## src/rtl/regfile_wb_arbiter.sv

```systemverilog
// Write-back arbiter: two pipes share one register-file write port through one-entry buffers.
// Define REGFILE_WB_ARB_ROUND_ROBIN_EN for round-robin conflict resolution (default: A wins).
module regfile_wb_arbiter #(
    parameter int unsigned ADDR_W = 5,
    parameter int unsigned DATA_W = 32
) (
    input  logic              clk,
    input  logic              rst,
    input  logic              a_valid,
    output logic              a_ready,
    input  logic [ADDR_W-1:0] a_reg,
    input  logic [DATA_W-1:0] a_data,
    input  logic              b_valid,
    output logic              b_ready,
    input  logic [ADDR_W-1:0] b_reg,
    input  logic [DATA_W-1:0] b_data,
    output logic              reg_write,
    output logic [ADDR_W-1:0] write_reg,
    output logic [DATA_W-1:0] write_data,
    output logic [1:0]        pend_cnt
);

    logic              buf_a_valid_q, buf_b_valid_q;
    logic [ADDR_W-1:0] buf_a_reg_q, buf_b_reg_q;
    logic [DATA_W-1:0] buf_a_data_q, buf_b_data_q;
    logic              reg_write_q;
    logic [ADDR_W-1:0] write_reg_q;
    logic [DATA_W-1:0] write_data_q;
    logic              prefer_a;
    logic              grant_a, grant_b;
    logic              accept_a, accept_b;

`ifdef REGFILE_WB_ARB_ROUND_ROBIN_EN
    logic rr_ptr_q;

    always_ff @(posedge clk) begin
        if (rst) begin
            rr_ptr_q <= 1'b0;
        end else if (grant_a) begin
            rr_ptr_q <= 1'b1;
        end else if (grant_b) begin
            rr_ptr_q <= 1'b0;
        end
    end

    assign prefer_a = !rr_ptr_q;
`else
    assign prefer_a = 1'b1;
`endif

    // Same destination always retires A first so B's (younger) value lands last.
    always_comb begin
        grant_a = 1'b0;
        grant_b = 1'b0;
        if (buf_a_valid_q && buf_b_valid_q) begin
            if (buf_a_reg_q == buf_b_reg_q || prefer_a) begin
                grant_a = 1'b1;
            end else begin
                grant_b = 1'b1;
            end
        end else begin
            grant_a = buf_a_valid_q;
            grant_b = buf_b_valid_q;
        end
    end

    assign a_ready  = !buf_a_valid_q || grant_a;
    assign b_ready  = !buf_b_valid_q || grant_b;
    assign accept_a = a_valid && a_ready;
    assign accept_b = b_valid && b_ready;

    always_ff @(posedge clk) begin
        if (rst) begin
            buf_a_valid_q <= 1'b0;
            buf_b_valid_q <= 1'b0;
            buf_a_reg_q   <= '0;
            buf_b_reg_q   <= '0;
            buf_a_data_q  <= '0;
            buf_b_data_q  <= '0;
            reg_write_q   <= 1'b0;
            write_reg_q   <= '0;
            write_data_q  <= '0;
        end else begin
            // Writes to x0 complete the handshake but never occupy the buffer.
            if (accept_a) begin
                buf_a_valid_q <= (a_reg != '0);
                buf_a_reg_q   <= a_reg;
                buf_a_data_q  <= a_data;
            end else if (grant_a) begin
                buf_a_valid_q <= 1'b0;
            end
            if (accept_b) begin
                buf_b_valid_q <= (b_reg != '0);
                buf_b_reg_q   <= b_reg;
                buf_b_data_q  <= b_data;
            end else if (grant_b) begin
                buf_b_valid_q <= 1'b0;
            end
            reg_write_q <= grant_a || grant_b;
            if (grant_a) begin
                write_reg_q  <= buf_a_reg_q;
                write_data_q <= buf_a_data_q;
            end else if (grant_b) begin
                write_reg_q  <= buf_b_reg_q;
                write_data_q <= buf_b_data_q;
            end
        end
    end

    assign reg_write  = reg_write_q;
    assign write_reg  = write_reg_q;
    assign write_data = write_data_q;
    assign pend_cnt   = {1'b0, buf_a_valid_q} + {1'b0, buf_b_valid_q};

endmodule

```

## config.mk

```make
export PLATFORM = asap7
export DESIGN_NAME = regfile_wb_arbiter
export DESIGN_NICKNAME = d
export VERILOG_FILES = /design/src/rtl/regfile_wb_arbiter.sv
export SDC_FILE = /design/constraint.sdc
export NUM_CORES = 1
export LEC_CHECK = 0
export BUFFER_PORTS_ARGS = -buffer_cell BUFx2_ASAP7_75t_R
export CAP_MARGIN = 20
export CORE_MARGIN = 1
export CORE_UTILIZATION = 35
export CORNER = TC
export DETAILED_ROUTE_END_ITERATION = 10
export SETUP_SLACK_MARGIN = 50.0
export SYNTH_ARGS = -nofsm -noshare
export SYNTH_HDL_FRONTEND = slang
export SYNTH_SLANG_ARGS = --single-unit
export TNS_END_PERCENT = 100
```

## constraint.sdc

```tcl
# times in ps, capacitances in fF
create_clock -name clk -period 500 [get_ports clk]
set_clock_uncertainty 20 [all_clocks]
set_input_delay 100 -clock clk [delete_from_list [all_inputs] [get_ports clk]]
set_output_delay 100 -clock clk [all_outputs]
set_load 3 [all_outputs]
```

==> results of run 1 <==
==> kinds of logic (layout without fill, tap and decap cells) <==
kind of cell | after synthesis | after routing | synth area share
and+or+nand+nor | 154 | 154 | 0.196
buffers and inverters | 87 | 199 | 0.0848
AOI/OAI and AO/OA | 151 | 151 | 0.238
other | 1 | 1 | 0.000630
xor gates and xnor gates | 1 | 1 | 0.00231
DFF | 114 | 114 | 0.479
==> power breakdown <==
group	internal, mW	switching [mW]	leakage, nW
combinational	0.0528	0.0485	37.2
sequential	0.295	0.0141	25.9
clock	0.236	0.113	8.76
==> through the flow <==
step / total power [mW] / area (um2)
after CTS: 0.764 / 83.7
after floorplan: 0.396 / 69.4
after global routing: 0.780 / 83.7
after detailed placement: 0.418 / 77.8
final: 0.760 / 83.7
after global placement: 0.418 / 77.8
==> final timing paths <==
kind / start / end / slack, ps / depth (start not counted)
setup / recovery: buf_b_valid_q / b_ready / 112 / 3
hold / removal: a_valid / buf_a_valid_q / 18 / 2
setup reg to reg: buf_a_valid_q / write_reg[3] / 162 / 3
hold reg to reg: buf_a_reg_q[4] / write_reg[4] / 40 / 2
==> layout by cell type (no fill, tap or decap), types with 2 or more instances in the layout <==
| cell type | instances |
|---|---|
| BUFx2_ASAP7_75t_R | 119 |
| DFFHQNx1_ASAP7_75t_R | 113 |
| NAND2x1_ASAP7_75t_R | 74 |
| OA211x2_ASAP7_75t_R | 74 |
| INVx1_ASAP7_75t_R | 39 |
| OAI21x1_ASAP7_75t_R | 38 |
| AND2x2_ASAP7_75t_R | 38 |
| AO21x1_ASAP7_75t_R | 38 |
| OR3x1_ASAP7_75t_R | 37 |
| BUFx10_ASAP7_75t_R | 21 |
| BUFx3_ASAP7_75t_R | 7 |
| INVx2_ASAP7_75t_R | 3 |
| BUFx4f_ASAP7_75t_R | 3 |
| OR5x1_ASAP7_75t_R | 2 |
| INVx3_ASAP7_75t_R | 2 |
| BUFx24_ASAP7_75t_R | 2 |
==> per-layer routing <==
layer,global-route usage,up-vias,wire length (um)
M1,-,1914,-
M2,0.142,2480,566
M3,0.134,205,667
M4,0.0294,89,103
M5,0.0320,0,87
M6,0,0,0
M7,0,-,0
==> area by class of cell <==
type / instances / area (um2) / share of cell area
Timing Repair Buffer: 126 / 9.36 / 0.112
Tap cell: 102 / 2.97 / 0.0355
Multi-Input combinational cell: 306 / 30.3 / 0.361
Clock buffer: 28 / 5.69 / 0.0679
Inverter: 42 / 1.88 / 0.0225
Sequential cell: 114 / 33.3 / 0.397
Clock inverter: 3 / 0.248 / 0.00296
Tie cell: 1 / 0.0437 / 0.000523
==> results summary, run 1 <==
The run finished with clean final reports. The data arrival time of the critical path is 268 ps. Counting along the longest clock path gives a buffer depth of 2. The wire length of the first global-routing pass came out at 2270 um. The total inserted antenna cells came out at 0.

The analysis attributes to cell leakage a power of 71.8 nW. The number of distinct library cells after synthesis is 20. The setup path with the least slack is of type register to primary output. The summed instance area of the synthesized netlist came out at 69.4 um2. The largest incremental delay on the critical path came out at 104 ps. The register clock-pin slew on the reported worst setup and hold paths is 14 ps. After detailed routing, the average wire length per cell comes to 1.97 um. The die is 16.1 um tall. In this run the worst path has a maximum fanout of 15.

The number of placed instances, taps included came out at 691. In the global route stage, overall resource usage came out at 0.0688. The critical path required time came out at 380 ps. The final worst setup slack is 112 ps. The pre-CTS worst setup slack came out at 146 ps. Traced cell by cell, the critical path runs through NOR2x1, INVx1, BUFx2. After clock tree synthesis, the repair step resized 0 gates. The area fraction of the dominant cell type after synthesis is 0.479. The setup TNS came out at 0 ps. STA classifies the critical path startpoint as a register. The deepest level of the CTS H-tree came out at 4. Max-cap violations in this run came to 0. Setup repair after global routing left no endpoint under its margin. The largest total area in the synthesized netlist belongs to DFFHQNx1_ASAP7_75t_R. The number of global-route vias before repair came out at 4716.

At the end of routability-driven placement, the weighted congestion stood at 0.530. For this configuration, the core starts out at a cell density of 0.359. The row count is 51. The count of mapped cells out of synthesis is 508. The average instance area after synthesis came out at 0.137 um2.

The post-detailed-route DRC marker count is 0. The latest clock arrival within the worst-skew pair came out at 83 ps. The post-synthesis sequential element count is 114. The I/O pin count is 120. The cell with the largest stage delay on the worst path is DFFHQNx1_ASAP7_75t_R.

The count of nets after finishing came out at 686. For this run, the number of Yosys warnings is 1. CTS saw 114 sinks. For this run, the share of the core covered by cells in the final layout is 0.433. Across all hold checks on the routed design, the worst slack comes to 18.3 ps.

The flip-flop cell with the highest count after synthesis is DFFHQNx1_ASAP7_75t_R. The total wirelength of the detailed-routed design came out at 1420 um. Hold repair after CTS inserted 0 buffers. The maximum number of pins on one net before global-route repair came out at 47. In this run the clock root is driven by a BUFx4_ASAP7_75t_R. The die outline width is 16.1 um. The smallest clock period supported by the final layout is computed as 388 ps. The buffer and inverter count on the worst path is 2.

Sorting the synthesized cells by area gives the leading types as DFFHQNx1_ASAP7_75t_R 48%, OA211x2_ASAP7_75t_R 12%, NAND2x1_ASAP7_75t_R 9.3%. The slew at the pin closest to its max-slew limit is 235 ps. The layout-stage area growth over the synthesis result came out at 20.6%. Dividing total power by cell area gives a power density of 9080 nW/um2. The fraction of registers with async set or reset after synthesis came out at 0. The portion of the clock cycle consumed by the worst path in the final layout came out at 0.776. The core outline area is 193 um2. In this run, the number of DRC markers left after iteration 0 of detailed routing was 79. The post-CTS setup buffer count is 0.

Counting every net in the synthesized netlist gives 586. The most frequent cell after synthesis is DFFHQNx1_ASAP7_75t_R. The detailed-route vias per instance is 6.49. The die covers 259 um2.

The relative slew slack is 0.267. Setup violations remaining at the end of the flow were counted as 0. Port buffering added 118 buffers. TritonCTS created 17 clock buffers. After global routing the overflow that remains totals 0. The commonest cells after synthesis are 114 x DFFHQNx1_ASAP7_75t_R, 74 x NAND2x1_ASAP7_75t_R, 74 x OA211x2_ASAP7_75t_R. TritonCTS built the clock tree.

Counting the fill cells in the layout gives 1008. The max-slew violation count is 0. The count of nets left with antenna violations after detail routing is 0. In this run the worst hold path is classified as input port to register. The endpoint kind of the worst setup timing path is a primary output. The count of cells in the finished layout, fillers not included, comes to 722.

The wire-length estimate of the detail-placed layout is 984 um. The final route contains 4688 vias. IR analysis of the VDD net gives a maximum drop of 0.00265 V. The number of detailed-routing iterations run before antenna repair is 3. The fraction of layout cells with a size suffix above 1 came out at 0.444.

The upper clock frequency limit came out at 2580 MHz. For this run, the register share of the synthesized area comes to 0.479. The final-report hold violation count came out at 0. The top cell family by delay on the critical path is flip-flops.
Note: power is estimated with default switching activity, not from simulation.
==> run 2, diff against run 1 <==
- ABC_AREA: not set -> 1
- clock period: 500 -> 390 ps (I/O delays scaled with it)
==> run 2 against run 1 <==
Against the previous run: utilization is 0.43 points higher; synthesized cell count grew 8.9%; count of clock-buffer cells in the layout stayed put; design area is 16% higher; power increased by 25%.
==> results summary, run 2 <==
The number of CTS-inserted buffers came out at 17. The maximum number of pins on one net before global-route repair is 75. The total wirelength of the detailed-routed design is 1590 um.

The number of distinct library cells after synthesis is 22. The final setup violation count is 0. CTS built an H-tree with a depth of 4.

The analysis attributes to cell leakage a power of 84.9 nW. In the layout the commonest cells are 187 x BUFx2_ASAP7_75t_R, 114 x DFFHQNx1_ASAP7_75t_R, 79 x INVx1_ASAP7_75t_R. The detailed placement HPWL is 1070 um. The latest clock arrival within the worst-skew pair is 82 ps. After the flow finishes, the layout carries non-filler instances totaling 843. The total inserted antenna cells came out at 0.

The count of nets left with antenna violations after detail routing came out at 0. The clock tree root buffer cell is BUFx4_ASAP7_75t_R. The fraction of layout cells with a size suffix above 1 came out at 0.516.

The end point of the most critical hold path is buf_b_data_q[0]. The data arrival time of the critical path came out at 219 ps. The run finished with clean final reports. By instance count, the leading cell after synthesis is DFFHQNx1_ASAP7_75t_R. The first routing iteration left 56 violations.

The average instance area after synthesis is 0.141 um2. The most utilized layer in the global route result is M2. The register-to-register setup slack is 99 ps. The adder and majority cell fraction of the synthesized area is 0. The area fraction of the dominant cell type after synthesis came out at 0.425. The routed length on M2 came out at 639 um.

The total area inside the core boundary comes to 221 um2. After clock tree synthesis, the clock-pin slew on the worst setup and hold paths is 14 ps. The tool flagged a number of max-cap violations equal to 0. The final period demand of the worst path came out at 317 ps.

The power density over the cells is 9830 nW/um2. The number of global-route vias before repair is 5347. The summed instance area of the synthesized netlist came out at 78.2 um2.

The final-report hold violation count was 0. The number of placed instances, taps included is 747. The total nets after synthesis came out at 631. The final worst setup slack came out at 73.0 ps. In the final design database the tool counted 801 nets. The critical path launch point type is a register. The critical path required time is 292 ps.

In the finished design, the share of the clock period the worst path needs comes to 0.813. The M3 usage is 0.137. The wire length on M4 came out at 125 um. In this run the horizontal extent of the chip is 16.9 um. The post-synthesis xor/xnor area fraction is 0. The cell area after placement came out at 86.7 um2. The total via count in the routed design is 5307.

The fraction of registers with async set or reset after synthesis came out at 0. The count of clock tree sinks came out at 114. The post-synthesis compound-gate area fraction came out at 0.280.

The beginning of the worst hold path is b_data[0]. The layout-stage area growth over the synthesis result is 23.8%. The slew at the pin closest to its max-slew limit is 182 ps. For this run, the number of Yosys warnings is 1. Summed over all layers, the global routing overflow is 0. In the global route stage, M2 resource usage came out at 0.152.

The number of detailed-routing iterations run before antenna repair came out at 2. The placer congestion estimate came out at 0.520. The clock passes through at most 2 buffers. The setup TNS came out at 0 ps.

The row count is 55. The wire length of the first global-routing pass came out at 2530 um. The part of the Yosys area used for sequential elements is 0.425. The max-slew violation count is 0.

Setup repair after global routing left no endpoint under its margin. The critical-path maximum fanout is 3. Counting cells, the worst reg-to-reg path comes to 6. The vertical extent of the die came out at 16.9 um.

The routed wire length per instance came out at 1.88 um. The count of buffers added on input and output ports is 118. The I/O pin count is 120. The category of the critical setup timing path is register to primary output. OpenSTA, run right after detailed placement, puts the worst setup slack at 103 ps.

The post-synthesis sequential element count is 114. The critical register-to-register path startpoint is buf_a_valid_q. Timing would allow up to 3150 MHz.

For this run, the total global-route usage over all layers was measured as 0.0692. The die area came out at 287 um2. After detailed routing, the M3 layer carries 762 um of wire. The cell taking the most area after synthesis is DFFHQNx1_ASAP7_75t_R.

In the global route stage, M4 resource usage came out at 0.0263. The most used flip-flop cell after synthesis is DFFHQNx1_ASAP7_75t_R. The initial utilization of the core area, before any placement, comes to 0.353. The endpoint kind of the worst setup timing path is a primary output. The clock tree from TritonCTS is built. By area the synthesized netlist is led by DFFHQNx1_ASAP7_75t_R 43%, OA21x2_ASAP7_75t_R 9.8%, AOI22x1_ASAP7_75t_R 6.9%. After synthesis, the largest family of logic cells by area is compound AO/OA/AOI/OAI gates. The relative slew slack is 0.431. In the routed design, unresolved DRC markers number 0. Of the total synthesized cell area, the portion taken by AND, OR, NAND and NOR gates is 0.185. The worst hold path depth came out at 3.

The count of mapped cells out of synthesis came out at 553. The worst hold path belongs to the class input port to register. The finished cells cover 96.8 um2. Final hold analysis gives a worst-case slack of 3.25 ps.

The endpoint of the most critical register-to-register path is buf_b_data_q[20]. In the routed layout, each cell is associated on average with a via count of 6.30. The worst voltage drop across the vdd grid came out at 0.00287 V. Leaving out fill and tap cells, the most frequent cell in the layout is BUFx2_ASAP7_75t_R.

Sorting the synthesized cells by how often they occur yields 114 x DFFHQNx1_ASAP7_75t_R, 80 x INVx1_ASAP7_75t_R, 75 x OA21x2_ASAP7_75t_R.
run 2: cell count changes after synthesis, moves of 30 or more:
cell | before | now
NOR2x2_ASAP7_75t_R | 0 | 34
AO21x1_ASAP7_75t_R | 38 | 0
INVx1_ASAP7_75t_R | 41 | 80
AOI21x1_ASAP7_75t_R | 1 | 38
OA21x2_ASAP7_75t_R | 0 | 75
AND2x4_ASAP7_75t_R | 0 | 30
NAND2x1_ASAP7_75t_R | 74 | 2
OA211x2_ASAP7_75t_R | 74 | 0
AND2x2_ASAP7_75t_R | 38 | 8
AOI22x1_ASAP7_75t_R | 0 | 37
run 2: kinds of logic after synthesis:
kind of cell    count (synthesis)
compound gates                188
buf+inv                       128
flops                         114
other cells                     1
simple gates                  122
run 2: layout make-up:
class,count,area [um2]
clock buffer,28,5.15
clock inverter,1,0.0729
fill,1094,125
inverter,82,3.69
multi-input combinational,310,36.4
sequential,114,33.2
tap,110,3.21
tie,1,0.0437
timing repair buffer,197,15.0
run 2: metal layers:
layer,share of wire,vias up
M7,0,-
M6,0,0
M5,0.039,0
M4,0.079,77
M3,0.48,266
M2,0.40,2824
M1,-,2140
run 2: metrics by stage:
step	util	total power [mW]
5_1_grt	0.437	0.976
3_3_place_gp	0.392	0.545
3_5_place_dp	0.392	0.547
2_1_floorplan	-	0.520
6_report	0.437	0.951
4_1_cts	0.433	0.956
run 2: worst max-delay path, stage by stage, from the launching register on:
cell and delay (ps):
DFFHQNx1_ASAP7_75t_R 68, AND2x2_ASAP7_75t_R 33, NOR2x1_ASAP7_75t_R 10, BUFx2_ASAP7_75t_R 25
run 2: power breakdown:
part / total (mW) / internal (mW) / switching, mW
registers: 0.384 / 0.374 / 0.00969
logic: 0.164 / 0.0772 / 0.0866
clock network: 0.404 / 0.265 / 0.138
total: 0.951 / 0.717 / 0.235
run 2: worst max path at each step:
stage	slack, ps	endpoint	cells past startpoint	from
after CTS	70	pend_cnt[0]	3	buf_a_valid_q
after floorplan	114	pend_cnt[0]	4	buf_a_valid_q
after global placement	103	buf_a_data_q[8]	5	rst
final	73	pend_cnt[0]	3	buf_a_valid_q
after detailed placement	103	buf_a_data_q[22]	5	rst
after global routing	62	pend_cnt[0]	3	buf_a_valid_q
run 2: what timing repair did:
action	CTS	global route
resized for setup	0	0
hold endpoints to repair	53	14
setup endpoints to repair	0	0
setup buffers	0	0
hold buffers	53	14
==> run 3, diff against run 2 <==
- clock period: 390 -> 310 ps (I/O delays scaled with it)
==> run 3 against run 2 <==
Against the previous run: routed wire length up 6.0%; count of clock-buffer cells in the layout down 1; power up 33%.
==> results summary, run 3 (synthesis gave the netlist of run 2 again) <==
The run finished with clean final reports. The number of CTS-inserted buffers is 17. The longest clock path from root to sink contains 2 buffers.

The portion of the clock cycle consumed by the worst path in the final layout came out at 0.950. The net switching share of the total power is 0.250. The final-report hold violation count came out at 0. In the final layout, flip-flops and latches occupy 33.2 um2. The worst hold path belongs to the class input port to register. Before CTS, the worst setup slack after placement is 46.4 ps. At the pin with the least slew margin, the transition time is 194 ps. The post-detailed-route DRC marker count came out at 0. The latest clock arrival within the worst-skew pair is 83 ps. The layout-stage area growth over the synthesis result is 39.0%.

The die outline width came out at 16.9 um. The category of the critical setup timing path is register to primary output. The total wirelength of the detailed-routed design came out at 1690 um. At the end of routability-driven placement, the weighted congestion stood at 0.532. TritonCTS built the clock tree. The M2 capacity usage during global routing came out at 0.152. The most frequent standard cell in the layout excluding fill and tap cells is BUFx2_ASAP7_75t_R. The core outline area came out at 221 um2.

The register clock-pin slew on the reported worst setup and hold paths is 14 ps. The multi-input logic area is 36.4 um2. The total inserted antenna cells came out at 0.

In the global route stage, M4 resource usage came out at 0.0263. The vertical extent of the die is 16.9 um. The final period demand of the worst path came out at 295 ps. The critical-path maximum fanout is 3. In the layout the commonest cells are 230 x BUFx2_ASAP7_75t_R, 114 x DFFHQNx1_ASAP7_75t_R, 75 x OA21x2_ASAP7_75t_R. The total internal power came out at 953 uW.

Setup repair after global routing could not meet its margin everywhere. The final worst setup slack came out at 15.4 ps. The layout filler cell count came out at 1092. The number of buffer cells added on primary ports is 118. The maximum number of pins on one net before global-route repair came out at 43. The clock tree root buffer cell is BUFx4_ASAP7_75t_R. STA classifies the critical path endpoint as a primary output. The part of the power in the clock network came out at 0.427.

The detailed placement HPWL is 1080 um. STA classifies the critical path startpoint as a register. Using the TritonRoute via totals, the vias-per-cell ratio works out to 5.98. The data arrival time of the critical path is 213 ps. The fraction of layout cells with a size suffix above 1 is 0.626. The count of nets after finishing came out at 919. For this design the top-level I/O count stands at 120. The sequential group share of total power is 0.381. In this run the power density over the cells is 11700 nW/um2.

The deepest level of the CTS H-tree came out at 4. The count of nets left with antenna violations after detail routing came out at 0. Traced cell by cell, the critical path runs through AND2x2, NOR2x1, BUFx3.

The fraction of the core area covered by cells at the end of the flow is 0.491. The overall fraction of global-route tracks in use came out at 0.0710. The initial core utilization came out at 0.353. Setup violations remaining at the end of the flow were counted as 0. The most utilized layer in the global route result is M2. The critical path required time is 228 ps. The upper clock frequency limit came out at 3390 MHz. The tool flagged a number of max-cap violations equal to 0. The routed wire length per instance is 1.75 um. The setup TNS is 0 ps.

The initial DRC count came out at 125. The relative slew slack came out at 0.395. The number of detailed-routing iterations run before antenna repair is 4. The M3 usage is 0.141. For this run the aggregate overflow at the end of global routing stands at 0.

The number of global-route vias before repair was 5702. The leakage power total came out at 103 nW. The die area is 287 um2.

CTS saw 114 sinks. For this block, the via count after detailed routing is 5769. The cell with the largest stage delay on the worst path is DFFHQNx1_ASAP7_75t_R. The largest incremental delay on the critical path came out at 65 ps. The net switching power is 317 uW. The max-slew violation count is 0. The wire length of the first global-routing pass is 2600 um. The worst hold slack is 4.06 ps. The combinational group share of total power is 0.191. The row count came out at 55.

The worst voltage drop across the vdd grid came out at 0.00389 V.
==> run 3: cell type report <==
cell class | count | share of cell area
tie | 1 | 0.000402
inverter | 82 | 0.0388
multi-input combinational | 310 | 0.335
clock buffer | 27 | 0.0488
clock inverter | 5 | 0.00335
sequential | 114 | 0.306
timing repair buffer | 315 | 0.238
tap | 110 | 0.0295
==> run 3: final timing paths <==
check	startpoint	endpoint	slack, ps	cells after the start
hold / removal	b_reg[4]	buf_b_reg_q[4]	4	4
setup / recovery	buf_a_valid_q	pend_cnt[0]	15	3
hold reg to reg	buf_b_reg_q[1]	write_reg[1]	44	2
setup reg to reg	buf_a_valid_q	buf_b_data_q[27]	45	8
==> run 3: per-layer routing <==
layer	wire, um	vias up
M1	-	2379
M2	679	3054
M3	804	251
M4	125	85
M5	76	0
M6	0	0
M7	0	-
==> run 3: critical path, delay by kind of cell, from the launching register on <==
| family | cells | cell delay [ps] |
|---|---|---|
| buf+inv | 1 | 22 |
| simple gates | 2 | 42 |
| flops | 1 | 65 |
==> run 3: through the flow <==
step | cells | cell area, um2 | total power, mW
after floorplan | 553 | 78.2 | 0.655
after global placement | 750 | 87.0 | 0.686
after detailed placement | 750 | 87.0 | 0.687
after CTS | 923 | 104 | 1.26
after global routing | 964 | 109 | 1.30
final | 964 | 109 | 1.27
==> run 3: what timing repair did <==
item / in CTS / in global routing
hold endpoints to repair: 76 / 11
endpoints found under the setup margin: 42 / 49
cloned: 0 / 4
resized for setup: 30 / 67
hold buffers: 136 / 11
pin swaps: 2 / 6
setup buffers: 5 / 26
==> run 3: power by group through the flow <==
stage | combinational, mW | clock (mW) | sequential, mW
detailed placement | 0.193 | 0 | 0.495
CTS | 0.225 | 0.549 | 0.483
global route | 0.253 | 0.563 | 0.485
floorplan | 0.162 | 0 | 0.493
global placement | 0.191 | 0 | 0.495
finish | 0.243 | 0.543 | 0.484
